$ cat src/rtl/vga_timing_scaled_gen_pkg.sv
// Mode constants, shared types and width helper for the scaled VGA timing generator.
package vga_timing_scaled_gen_pkg;

    // 800x600@60, 40 MHz pixel clock, positive syncs
    localparam int VGA800_H_ACTIVE = 800;
    localparam int VGA800_H_FP     = 40;
    localparam int VGA800_H_SYNC   = 128;
    localparam int VGA800_H_BP     = 88;
    localparam int VGA800_V_ACTIVE = 600;
    localparam int VGA800_V_FP     = 1;
    localparam int VGA800_V_SYNC   = 4;
    localparam int VGA800_V_BP     = 23;
    localparam bit VGA800_H_SYNC_POL = 1'b1;
    localparam bit VGA800_V_SYNC_POL = 1'b1;

    // 640x480@60, 25.175 MHz pixel clock, negative syncs
    localparam int VGA640_H_ACTIVE = 640;
    localparam int VGA640_H_FP     = 16;
    localparam int VGA640_H_SYNC   = 96;
    localparam int VGA640_H_BP     = 48;
    localparam int VGA640_V_ACTIVE = 480;
    localparam int VGA640_V_FP     = 10;
    localparam int VGA640_V_SYNC   = 2;
    localparam int VGA640_V_BP     = 33;
    localparam bit VGA640_H_SYNC_POL = 1'b0;
    localparam bit VGA640_V_SYNC_POL = 1'b0;

    typedef struct packed {
        logic active;
        logic hsync;
        logic vsync;
    } line_flags_t;

    // Bits needed to index 0..value-1, never less than one.
    function automatic int vga_clog2(input int value);
        int w;
        w = 1;
        for (int i = 1; i < 31; i++) begin
            if ((1 << i) < value) begin
                w = i + 1;
            end
        end
        return w;
    endfunction

endpackage

$ cat src/rtl/vga_ce_delay.sv
// Clock-enable qualified shift register; DEPTH=0 degenerates to a wire.
// Entries reset to zero, which callers use as the idle/inactive encoding.
module vga_ce_delay #(
    parameter int WIDTH = 1,
    parameter int DEPTH = 1
) (
    input  logic             clk,
    input  logic             reset,
    input  logic             ce,
    input  logic [WIDTH-1:0] d,
    output logic [WIDTH-1:0] q
);

    if (DEPTH == 0) begin : g_pass
        logic unused_ok;
        assign unused_ok = ^{clk, reset, ce};
        assign q = d;
    end else begin : g_shift
        logic [WIDTH-1:0] stages [DEPTH];

        always_ff @(posedge clk) begin
            if (reset) begin
                for (int i = 0; i < DEPTH; i++) begin
                    stages[i] <= '0;
                end
            end else if (ce) begin
                stages[0] <= d;
                for (int i = 1; i < DEPTH; i++) begin
                    stages[i] <= stages[i-1];
                end
            end
        end

        assign q = stages[DEPTH-1];
    end

endmodule

$ cat src/rtl/vga_timing_scaled_gen.sv
// Programmable VGA timing with power-of-two downscaled framebuffer addressing.
// Addresses are combinational from the counters; syncs and colour reach the pins RD_LATENCY+1 ticks later.
module vga_timing_scaled_gen
    import vga_timing_scaled_gen_pkg::*;
#(
    parameter int H_ACTIVE   = VGA800_H_ACTIVE,
    parameter int H_FP       = VGA800_H_FP,
    parameter int H_SYNC     = VGA800_H_SYNC,
    parameter int H_BP       = VGA800_H_BP,
    parameter int V_ACTIVE   = VGA800_V_ACTIVE,
    parameter int V_FP       = VGA800_V_FP,
    parameter int V_SYNC     = VGA800_V_SYNC,
    parameter int V_BP       = VGA800_V_BP,
    parameter bit H_SYNC_POL = VGA800_H_SYNC_POL,
    parameter bit V_SYNC_POL = VGA800_V_SYNC_POL,
    parameter int SCALE_LOG2 = 2,
    parameter int COLOR_BITS = 2,
    parameter int RD_LATENCY = 2,
    parameter int XW         = vga_clog2(H_ACTIVE >> SCALE_LOG2),
    parameter int YW         = vga_clog2(V_ACTIVE >> SCALE_LOG2)
) (
    input  logic                    i_clk,
    input  logic                    i_reset,
    input  logic                    i_pix_ce,
    input  logic [3*COLOR_BITS-1:0] i_rgb,
    output logic [XW-1:0]           o_x,
    output logic [YW-1:0]           o_y,
    output logic                    o_addr_valid,
    output logic                    o_frame_start,
    output logic                    o_line_start,
    output logic [COLOR_BITS-1:0]   o_red,
    output logic [COLOR_BITS-1:0]   o_green,
    output logic [COLOR_BITS-1:0]   o_blue,
    output logic                    o_hsync,
    output logic                    o_vsync
);

    localparam int H_TOTAL = H_ACTIVE + H_FP + H_SYNC + H_BP;
    localparam int V_TOTAL = V_ACTIVE + V_FP + V_SYNC + V_BP;
    localparam int HCW     = vga_clog2(H_TOTAL);
    localparam int VCW     = vga_clog2(V_TOTAL);

    localparam logic [HCW-1:0] H_LAST     = HCW'(H_TOTAL - 1);
    localparam logic [HCW-1:0] H_ACT_END  = HCW'(H_ACTIVE);
    localparam logic [HCW-1:0] H_SYNC_BEG = HCW'(H_ACTIVE + H_FP);
    localparam logic [HCW-1:0] H_SYNC_END = HCW'(H_ACTIVE + H_FP + H_SYNC);
    localparam logic [VCW-1:0] V_LAST     = VCW'(V_TOTAL - 1);
    localparam logic [VCW-1:0] V_ACT_END  = VCW'(V_ACTIVE);
    localparam logic [VCW-1:0] V_SYNC_BEG = VCW'(V_ACTIVE + V_FP);
    localparam logic [VCW-1:0] V_SYNC_END = VCW'(V_ACTIVE + V_FP + V_SYNC);

    if (SCALE_LOG2 < 0 || SCALE_LOG2 > 4) begin : g_bad_scale_range
        $error("SCALE_LOG2 must be in 0..4");
    end
    if ((H_ACTIVE % (1 << SCALE_LOG2)) != 0 || (V_ACTIVE % (1 << SCALE_LOG2)) != 0) begin : g_bad_scale
        $error("H_ACTIVE and V_ACTIVE must be multiples of 2**SCALE_LOG2");
    end
    if (H_FP == 0 || H_SYNC == 0 || H_BP == 0 || V_FP == 0 || V_SYNC == 0 || V_BP == 0) begin : g_bad_porch
        $error("porch and sync widths must be non-zero");
    end
    if (RD_LATENCY < 0 || RD_LATENCY > 8) begin : g_bad_latency
        $error("RD_LATENCY must be in 0..8");
    end

    logic [HCW-1:0] h_cnt;
    logic [VCW-1:0] v_cnt;
    line_flags_t    addr_flags;
    line_flags_t    dly_flags;

    always_ff @(posedge i_clk) begin
        if (i_reset) begin
            h_cnt <= '0;
            v_cnt <= '0;
        end else if (i_pix_ce) begin
            if (h_cnt == H_LAST) begin
                h_cnt <= '0;
                v_cnt <= (v_cnt == V_LAST) ? '0 : v_cnt + 1'b1;
            end else begin
                h_cnt <= h_cnt + 1'b1;
            end
        end
    end

    always_comb begin
        addr_flags.active = (h_cnt < H_ACT_END) && (v_cnt < V_ACT_END);
        addr_flags.hsync  = (h_cnt >= H_SYNC_BEG) && (h_cnt < H_SYNC_END);
        addr_flags.vsync  = (v_cnt >= V_SYNC_BEG) && (v_cnt < V_SYNC_END);
    end

    assign o_addr_valid = addr_flags.active;
    assign o_x          = addr_flags.active ? XW'(h_cnt >> SCALE_LOG2) : '0;
    assign o_y          = addr_flags.active ? YW'(v_cnt >> SCALE_LOG2) : '0;

    // Gated by reset so the pulses cannot linger while the counters are held at zero.
    assign o_line_start  = i_pix_ce && !i_reset && (h_cnt == '0);
    assign o_frame_start = o_line_start && (v_cnt == '0);

    vga_ce_delay #(
        .WIDTH ($bits(line_flags_t)),
        .DEPTH (RD_LATENCY)
    ) u_flag_delay (
        .clk   (i_clk),
        .reset (i_reset),
        .ce    (i_pix_ce),
        .d     (addr_flags),
        .q     (dly_flags)
    );

    always_ff @(posedge i_clk) begin
        if (i_reset) begin
            o_red   <= '0;
            o_green <= '0;
            o_blue  <= '0;
            o_hsync <= ~H_SYNC_POL;
            o_vsync <= ~V_SYNC_POL;
        end else if (i_pix_ce) begin
            o_red   <= dly_flags.active ? i_rgb[3*COLOR_BITS-1 -: COLOR_BITS] : '0;
            o_green <= dly_flags.active ? i_rgb[2*COLOR_BITS-1 -: COLOR_BITS] : '0;
            o_blue  <= dly_flags.active ? i_rgb[COLOR_BITS-1 -: COLOR_BITS] : '0;
            o_hsync <= dly_flags.hsync ? H_SYNC_POL : ~H_SYNC_POL;
            o_vsync <= dly_flags.vsync ? V_SYNC_POL : ~V_SYNC_POL;
        end
    end

endmodule

$ cat config.mk
export PLATFORM = ihp-sg13g2
export DESIGN_NAME = vga_timing_scaled_gen
export DESIGN_NICKNAME = d
export VERILOG_FILES = /design/src/rtl/vga_timing_scaled_gen_pkg.sv /design/src/rtl/vga_ce_delay.sv /design/src/rtl/vga_timing_scaled_gen.sv
export SDC_FILE = /design/constraint.sdc
export NUM_CORES = 1
export LEC_CHECK = 0
export ABC_AREA = 1
export BUFFER_PORTS_ARGS = -buffer_cell sg13g2_buf_2
export CAP_MARGIN = 10
export CORE_AREA = 22 22 98 101
export CTS_BUF_LIST = sg13g2_buf_4 sg13g2_buf_8
export DETAILED_ROUTE_END_ITERATION = 12
export DIE_AREA = 0 0 120 123
export PLACE_DENSITY_LB_ADDON = 0.1
export RECOVER_POWER = 100
export SYNTH_ARGS = -nofsm -noshare
export SYNTH_HDL_FRONTEND = slang
export SYNTH_HIERARCHICAL = 1
export SYNTH_SLANG_ARGS = --single-unit
export TNS_END_PERCENT = 50
$ cat constraint.sdc
create_clock -name i_clk -period 2.1 [get_ports i_clk]
set_input_delay 0.21 -clock i_clk [delete_from_list [all_inputs] [get_ports i_clk]]
set_output_delay 0.21 -clock i_clk [all_outputs]
set_load 0.1 [all_outputs]
### Word level (Yosys, flattened, before mapping)

Memories as Yosys holds them, arrays and structs flattened.
Cells that the tools add are included.

| word-level totals | value |
|---|---|
| memories | 1 |
| bits in writable memories | 6 |
| memory bits (read-only) | 0 |
| register bits | 29 |
| bits of input ports | 9 |
| bits in latches | 0 |
| output and inout bits | 27 |
| logic and storage cells | 46 |

Memories:

| memory | words | width | rd ports | clocked after memory_dff | wr ports | line | text |
|---|---|---|---|---|---|---|---|
| u_flag_delay.g_shift.stages | 2 | 3 | 2 | 0 | 2 | vga_ce_delay.sv:19 | `logic [WIDTH-1:0] stages [DEPTH];` |

| cells by class | value |
|---|---|
| divide/modulo/power cells | 0 |
| add/sub/neg operators | 2 |
| order comparisons | 6 |
| mux-type cells | 16 |
| bitwise operators | 2 |
| equal/unequal tests | 2 |
| reductions and logical operators | 10 |
| shift operators | 0 |
| multipliers | 0 |

Operators with widths:

| cell | number |
|---|---|
| 11-bit by 10-bit < comparator with 1-bit output, second input constant | 2 |
| 10-bit < comparator, second input constant | 2 |
| 8-bit two-way mux | 2 |
| 11-bit by 1-bit adder with 11-bit output, second input constant | 1 |
| 11-bit equality test, second input constant | 1 |
| 11-bit by 10-bit greater-or-equal comparator with 1-bit output, second input constant | 1 |
| 11-bit zero test | 1 |
| 11-bit two-way mux | 1 |
| 10-bit by 1-bit adder with 10-bit output, second input constant | 1 |
| 10-bit equality test, second input constant | 1 |
| 10-bit greater-or-equal comparator, second input constant | 1 |
| 10-bit zero test | 1 |
| 10-bit two-way mux | 1 |
| 1-bit two-way mux | 7 |
| 1-bit logical AND | 6 |
| 2-bit two-way mux | 3 |
| 3-bit two-way mux | 2 |
| 1-bit bitwise OR | 2 |
| 2-bit AND reduction | 1 |
| 1-bit zero test | 1 |

### Longest topological paths before layout

Gate-level depths: netlist (run 1).

| logic depth | value |
|---|---|
| depth in word-level cells | 4 |
| gate-level depth with buffers | 10 |
| depth with buffers taken out | 10 |

### Cells and area by module

Netlist (run 1), hierarchy kept.

By module, submodules not included:

| module | instances | area each (sq um) | sequential area each (sq um) | cells each |
|---|---|---|---|---|
| vga_timing_scaled_gen | 1 | 2977.2 | 1420.7 | 212 |
| vga_ce_delay | 1 | 480.8 | 293.9 | 30 |

### Worst setup path before layout (run 1)

Ideal clock, no wire load.

| path | value |
|---|---|
| path type | input port to output port |
| start point | input port i_pix_ce |
| end point | output port o_frame_start |
| arrival time | 2280 ps |
| cell stages on the path | 4 |
| path slack | -390 ps |
| cell sequence | buf_1 > nand4_1 > nor3_1 > nor2b_1 |

| on the way | value |
|---|---|
| word-level cells in the longest chain between the ends | 3 |

Ends and longest elaborated chain:

| what | line | text |
|---|---|---|
| start, declared | vga_timing_scaled_gen.sv:24 | `input logic i_pix_ce,` |
| 1-bit logical AND (2 in a row) | vga_timing_scaled_gen.sv:95 | `assign o_line_start = i_pix_ce && !i_reset && (h_cnt == '0);` |
| via o_line_start | vga_timing_scaled_gen.sv:30 | `output logic o_line_start,` |
| 1-bit logical AND | vga_timing_scaled_gen.sv:96 | `assign o_frame_start = o_line_start && (v_cnt == '0);` |
| end, declared | vga_timing_scaled_gen.sv:29 | `output logic o_frame_start,` |

The timed path passes the listed nets, and every way through them passes these cells.

### Worst setup path after layout (run 1)

| path | value |
|---|---|
| start point | register v_cnt[8] |
| end point | output port o_x[2] |

| on the way | value |
|---|---|
| word-level cells in the longest chain between the ends | 3 |

Ends and longest elaborated chain:

| what | line | text |
|---|---|---|
| start, declared | vga_timing_scaled_gen.sv:66 | `logic [VCW-1:0] v_cnt;` |
| start signal, assigned | vga_timing_scaled_gen.sv:77 | `v_cnt <= (v_cnt == V_LAST) ? '0 : v_cnt + 1'b1;` |
| 10-bit < comparator | vga_timing_scaled_gen.sv:85 | `addr_flags.active = (h_cnt < H_ACT_END) && (v_cnt < V_ACT_END);` |
| 1-bit logical AND | vga_timing_scaled_gen.sv:85 |  |
| 8-bit two-way mux | vga_timing_scaled_gen.sv:91 | `assign o_x = addr_flags.active ? XW'(h_cnt >> SCALE_LOG2) : '0;` |
| end, declared | vga_timing_scaled_gen.sv:26 | `output logic [XW-1:0] o_x,` |

No other way between the ends.

==> key figures, run 1 <==
Clock network
  • Clock transition at path regs: 0.04 ns
  • Latest clock arrival within the worst-skew pair: 0.22 ns
  • H-Tree Depth: 3
  • CTS max path bufs: 2
  • # clock sinks: 35
  • Total CTS buffers: 9
  • CTS tree: built
  • Post-CTS Setup Bufs: 0
  • Post_cts resized: 0
  • Clock Tree Root: buf_4
  • Number of hold buffers added after cts: 0

Global route
  • Global route total overflow: 0
  • Initial antenna violation count: 0
  • Vias in the first global route: 1,726
  • Gr usage total: 6.23%
  • Largest net degree at the start of global routing: 9
  • Global-route wire length before repair: 10,300 um

Outcome
  • Outcome: completed

Final layout
  • Non-filler cells, final: 325
  • Filler cells: 313
  • Share of layout cells above drive strength 1: 8.92%
  • Post-route design area: 0.00408 mm2
  • Commonest non-fill, non-tap cells in the layout: nor2_1, buf_1, dfrbpq_1, tiehi
  • ANT cells: 0
  • Area delta synth->final: 18.1%
  • Fin util: 71.2%
  • Most common cell after layout, fill and taps aside: nor2_1
  • Total Nets Final: 331

STA
  • Setup TNS: 0 ns
  • RSZ-0062 raised after global routing: no
  • Endpoints failing hold: 0
  • Max Clock Skew: 0.00506 ns
  • Tmin final: 1.74 ns
  • Max-fanout violation count: 0
  • Final WS setup: 0.356 ns
  • Ratio of final minimum period to clock period: 83.0%
  • Fmax: 573 MHz
  • Worst-case hold slack: 0.177 ns
  • Final setup viols: 0
  • Fin. max-slew vios: 0
  • Worst slew pin tran: 0.439 ns
  • Slew margin rel.: 82.5%

Critical path
  • Worst path most repeated cell: nor2_1
  • CP cell instances: nor2_1, inv_1, nor3_1, inv_1, a21oi_1, nor2_1, inv_2, buf_1, nor2_1, buf_1
  • Setup Crit Path Kind: reg -> out
  • Worst R2R Start: h_cnt[0]
  • CP max stage delay: 0.30 ns
  • Crit path capture type: output pin
  • CP required: 1.89 ns
  • R2r setup slk: 0.65 ns
  • Crit path max fanout: 8
  • RR Endpoint: v_cnt[6]
  • Crit path DAT: 1.53 ns
  • CP delay by family, top: buffers and inverters
  • R2R depth: 7
  • CP bufs+invs: 5
  • CP Launch Type: flop
  • Slowest cell on crit path: buf_1

Logic synthesis
  • Post-synthesis cell type count: 23
  • Register area share after synthesis: 49.6%
  • Synthesis-stage register bit count: 35
  • Yosys Warn Count: 4
  • Top cell type's share of synthesized area: 49.6%
  • Post-Syn Area: 0.00346 mm2
  • Mapped Cells: 242
  • Synth area leaders: dfrbpq_1, nor2_1, nand2_1
  • Synth area leader: dfrbpq_1
  • Avg Inst Size Synth: 14.3 um2

Placed design
  • Pre-CTS WS: 0.707 ns
  • Port Buffer Count: 35
  • Placement Cell Area: 0.00402 mm2
  • Final HPWL DP: 4960 um
  • Global placer's final weighted congestion: 0.497
  • Post-placement cell count: 311

Die
  • Io pins: 36
  • Initial core utilization: 60.3%
  • DIE AREA: 0.0148 mm2
  • Core box area: 0.00573 mm2
  • N_taps: 0
  • Die width: 120 um
  • Site Rows: 20
  • Chip height: 123 um

Drt
  • Metal4 routed WL: 119 um
  • Antenna-violating nets left: 0
  • Post-DR vias/cell: 5.27
  • Pre-Repair DR Iteration Count: 4
  • Metal3 WL post-DR: 2500 um
  • Post-Route WL: 6150 um
  • 1st-iter DRT viols: 85
  • Routed vias: 1,712
  • Metal2 Wirelength: 3530 um
  • DR WL/cell: 18.9 um
  • Drt drc: 0

Hold path
  • Hold Path End: o_blue[0]
  • Hold depth: 3
  • HP Start: i_rgb[0]
  • Hold Path Class: in -> reg

Pwr
  • VDD IR max: 0.00294 V
  • Total Power: 1.30 mW
  • Static Leak: 111 nW
  • PwrDens: 318 mW/mm2

Flow run
  • Max-cap violations: 0
==> cells in the mapped netlist, drive strengths merged <==
cell and number:
buf 8, dfrbpq 35, a22oi 6, xnor2 5, a221oi 1, nor2 48, nand3 15, nor2b 5
and2 1, nand4 5, nor3 22, a21oi 11, tiehi 2, nor4 2, inv 33, o21ai 7
nand2 36
==> cells by family after synthesis <==
| group | count (synthesis) | share of synthesized area, % |
|---|---|---|
| and+or+nand+nor | 134 | 33.2 |
| DFF | 35 | 49.6 |
| AOI/OAI and AO/OA | 25 | 7.02 |
| xor gates and xnor gates | 5 | 2.10 |
| buffers and inverters | 41 | 7.66 |
| other | 2 | 0.420 |
==> sequential cells by signal, indices dropped and copies added, names as in the netlist <==
signal	cells
o_blue	2
o_hsync	1
v_cnt	10
h_cnt	11
o_green	2
o_red	2
u_flag_delay/g_shift.stages	6
o_vsync	1
==> report_power, final <==
group / internal, mW / total (mW) / switching [mW]
logic: 0.0135 / 0.0650 / 0.0515
registers: 0.910 / 0.914 / 0.00334
clock network: 0.164 / 0.319 / 0.155
total: 1.09 / 1.30 / 0.210
==> layer usage <==
metal | part of all wire (%) | up-vias | GRT usage (%)
Metal2 | 57 | 746 | 16.7
Metal1 | - | 933 | -
Metal3 | 41 | 31 | 8.94
Metal5 | 0.049 | - | 0
Metal4 | 1.9 | 2 | 0.126
==> worst max path at each step <==
| stage | startpoint | to | cells after the start |
|---|---|---|---|
| 6_report | v_cnt[8] | o_x[2] | 10 |
| 5_1_grt | v_cnt[8] | o_x[2] | 10 |
| 3_5_place_dp | v_cnt[8] | o_x[2] | 10 |
| 3_3_place_gp | v_cnt[8] | o_y[3] | 10 |
| 4_1_cts | v_cnt[8] | o_x[2] | 10 |
| 2_1_floorplan | i_pix_ce | o_frame_start | 4 |
==> worst min-delay path, stage by stage <==
cell and delay (ns):
buf_2 0.06, a22oi_1 0.06, nor2_1 0.04
==> layout make-up <==
cell class,count,area (um2),area share (%)
clock buffers,9,131,3.20
clock inverters,5,27.2,0.666
inverters,33,191,4.66
multi-input cells,164,1440,35.1
flip-flops and latches,35,1710,42.0
tie cells,35,254,6.22
repair buffers,44,332,8.13
Note: power is estimated with default switching activity, not from simulation.
==> inputs of run 2 (changes only) <==
--- a/config.mk
+++ b/config.mk
@@ -8,10 +8,10 @@
 export ABC_AREA = 1
 export BUFFER_PORTS_ARGS = -buffer_cell sg13g2_buf_2
 export CAP_MARGIN = 10
-export CORE_AREA = 22 22 98 101
+export CORE_AREA = 22 22 105 108
 export CTS_BUF_LIST = sg13g2_buf_4 sg13g2_buf_8
 export DETAILED_ROUTE_END_ITERATION = 12
-export DIE_AREA = 0 0 120 123
+export DIE_AREA = 0 0 127 130
 export PLACE_DENSITY_LB_ADDON = 0.1
 export RECOVER_POWER = 100
 export SYNTH_ARGS = -nofsm -noshare
==> constraint.sdc (replaced) <==
create_clock -name i_clk -period 1.6 [get_ports i_clk]
set_input_delay 0.16 -clock i_clk [delete_from_list [all_inputs] [get_ports i_clk]]
set_output_delay 0.16 -clock i_clk [all_outputs]
set_load 0.1 [all_outputs]
==> run 2 against run 1 <==
Clock power grew 31%. Die area grew 12%. Count of clock-buffer cells in the layout is the same. Worst hold slack lost 0.080 ns.
==> key figures, run 2 (same netlist as run 1, synthesis figures left out) <==
Outcome
  • Outcome: completed

Drt
  • 1st-iter DRT viols: 66
  • Metal2 Wirelength: 3570 um
  • Pre-Repair DR Iteration Count: 4
  • Metal4 routed WL: 94 um
  • DR WL/cell: 19.5 um
  • Metal3 WL post-DR: 2660 um
  • Antenna-violating nets left: 0
  • Drt drc: 0
  • Post-Route WL: 6320 um
  • Routed vias: 1,691
  • Post-DR vias/cell: 5.22

Die
  • Site Rows: 22
  • Io pins: 36
  • Core box area: 0.00687 mm2
  • N_taps: 0
  • DIE AREA: 0.0165 mm2
  • Die width: 127 um
  • Chip height: 130 um
  • Initial core utilization: 50.4%

Pwr
  • Total Power: 1.70 mW
  • Clock power share: 24.5%
  • P_sw: 0.273 mW
  • Static Leak: 174 nW
  • PwrDens: 402 mW/mm2
  • Part of the power in registers: 70.4%
  • Combinational power share: 5.1%
  • Net Sw Frac: 16.0%
  • VDD IR max: 0.00436 V
  • Cell-internal power: 1.43 mW

Placed design
  • Pre-CTS WS: 0.237 ns
  • Final HPWL DP: 4980 um
  • Global placer's final weighted congestion: 0.501
  • Port Buffer Count: 35

Flow run
  • Max-cap violations: 0

Clock network
  • Number of hold buffers added after cts: 0
  • H-Tree Depth: 3
  • Post-CTS Setup Bufs: 0
  • Total CTS buffers: 9
  • Latest clock arrival within the worst-skew pair: 0.23 ns
  • CTS tree: built
  • Clock transition at path regs: 0.04 ns
  • CTS max path bufs: 2
  • Clock Tree Root: buf_4
  • # clock sinks: 35

Final layout
  • ANT cells: 0
  • Reg area: 0.00171 mm2
  • Biggest register: h_cnt
  • Commonest non-fill, non-tap cells in the layout: nor2_1, dfrbpq_1, tiehi, nand2_1, inv_1
  • Largest register FFs: 11
  • Share of layout cells above drive strength 1: 15.4%
  • Area delta synth->final: 22.4%
  • Most common cell after layout, fill and taps aside: nor2_1
  • Filler cells: 416
  • Total Nets Final: 330
  • Area of the multi-input gates: 0.00144 mm2
  • Largest registers: h_cnt: 11 flops, v_cnt: 10 flops, u_flag_delay/g_shift.stages: 6 flops
  • Fin util: 61.6%

STA
  • Ratio of final minimum period to clock period: 92.0%
  • Slew margin rel.: 82.9%
  • RSZ-0062 raised after global routing: no
  • Final WS setup: 0.128 ns
  • Worst-case hold slack: 0.0979 ns
  • Max-fanout violation count: 0
  • Max Clock Skew: 0.00335 ns
  • Tmin final: 1.47 ns
  • Worst slew pin tran: 0.429 ns
  • Endpoints failing hold: 0
  • Final setup viols: 0
  • Fmax: 679 MHz
  • Fin. max-slew vios: 0

Global route
  • Global-route wire length before repair: 10,400 um
  • Largest net degree at the start of global routing: 9
  • Vias in the first global route: 1,742
  • Initial antenna violation count: 0
  • Gr usage total: 5.66%
  • Global route total overflow: 0

Critical path
  • Crit path capture type: flop
  • Setup Crit Path Kind: reg -> reg
  • Crit path DAT: 1.57 ns
  • CP Launch Type: flop
  • Crit path max fanout: 6
  • CP required: 1.70 ns
  • Critical Path Start: h_cnt[0]
  • Worst R2R Start: h_cnt[0]

Hold path
  • Hold Path Class: in -> reg
  • HP Start: i_reset
==> run 2: cell count changes in the layout (fill, tap and decap cells not counted), sizes merged <==
cell and change:
buf -1
==> run 2: stage by stage <==
stage	TNS, ns	instance area [um2]	std cells
3_5_place_dp	0	4030	310
2_1_floorplan	-3.54	3710	275
5_1_grt	0	4230	324
4_1_cts	0	4270	324
6_report	0	4230	324
3_3_place_gp	0	4030	310
==> run 2: metal layers <==
metal / share of wire (%) / GRT usage (%) / up-vias
Metal5: 0 / 0 / -
Metal4: 1.5 / 0 / 0
Metal3: 42 / 8.35 / 22
Metal2: 56 / 15.0 / 732
Metal1: - / - / 937
==> run 2: final cells by class <==
| cell class | instances | area share [%] |
|---|---|---|
| clock inverter | 5 | 0.643 |
| clock buffer | 9 | 3.09 |
| tie | 35 | 6.00 |
| inverter | 33 | 4.50 |
| multi-input combinational | 164 | 34.0 |
| sequential | 35 | 40.5 |
| timing repair buffer | 43 | 11.2 |
==> run 2: power by group through the flow <==
stage | Sequential [mW] | Combinational (mW) | Clock [mW]
after floorplan | 1.23 | 0.0464 | 0
after global placement | 1.21 | 0.0888 | 0
after detailed placement | 1.21 | 0.0890 | 0
after CTS | 1.20 | 0.0894 | 0.433
after global routing | 1.20 | 0.0948 | 0.467
final | 1.20 | 0.0864 | 0.417
==> run 2: final timing paths <==
kind | end | slack, ns | depth (start not counted)
max | v_cnt[9] | 0.13 | 10
min | h_cnt[0] | 0.1 | 2
max reg2reg | v_cnt[9] | 0.13 | 10
min reg2reg | u_flag_delay/g_shift.stages[0][3] | 0.29 | 2
==> run 2: worst max-delay path, stage by stage (launching register included) <==
cell      delay, ns
dfrbpq_1       0.22
nand2_1        0.09
nor3_1         0.14
nand2_1        0.13
nor2_1         0.17
nand2_1        0.25
inv_4          0.08
nand3_1        0.11
nand2_1        0.05
nand2_1        0.05
nor2_1         0.05
==> run 2: repair_timing <==
| action | in CTS | in global routing |
|---|---|---|
| setup endpoints to repair | 15 | 15 |
| cloned | 0 | 0 |
| resized for setup | 15 | 5 |
| pin swaps | 0 | 0 |
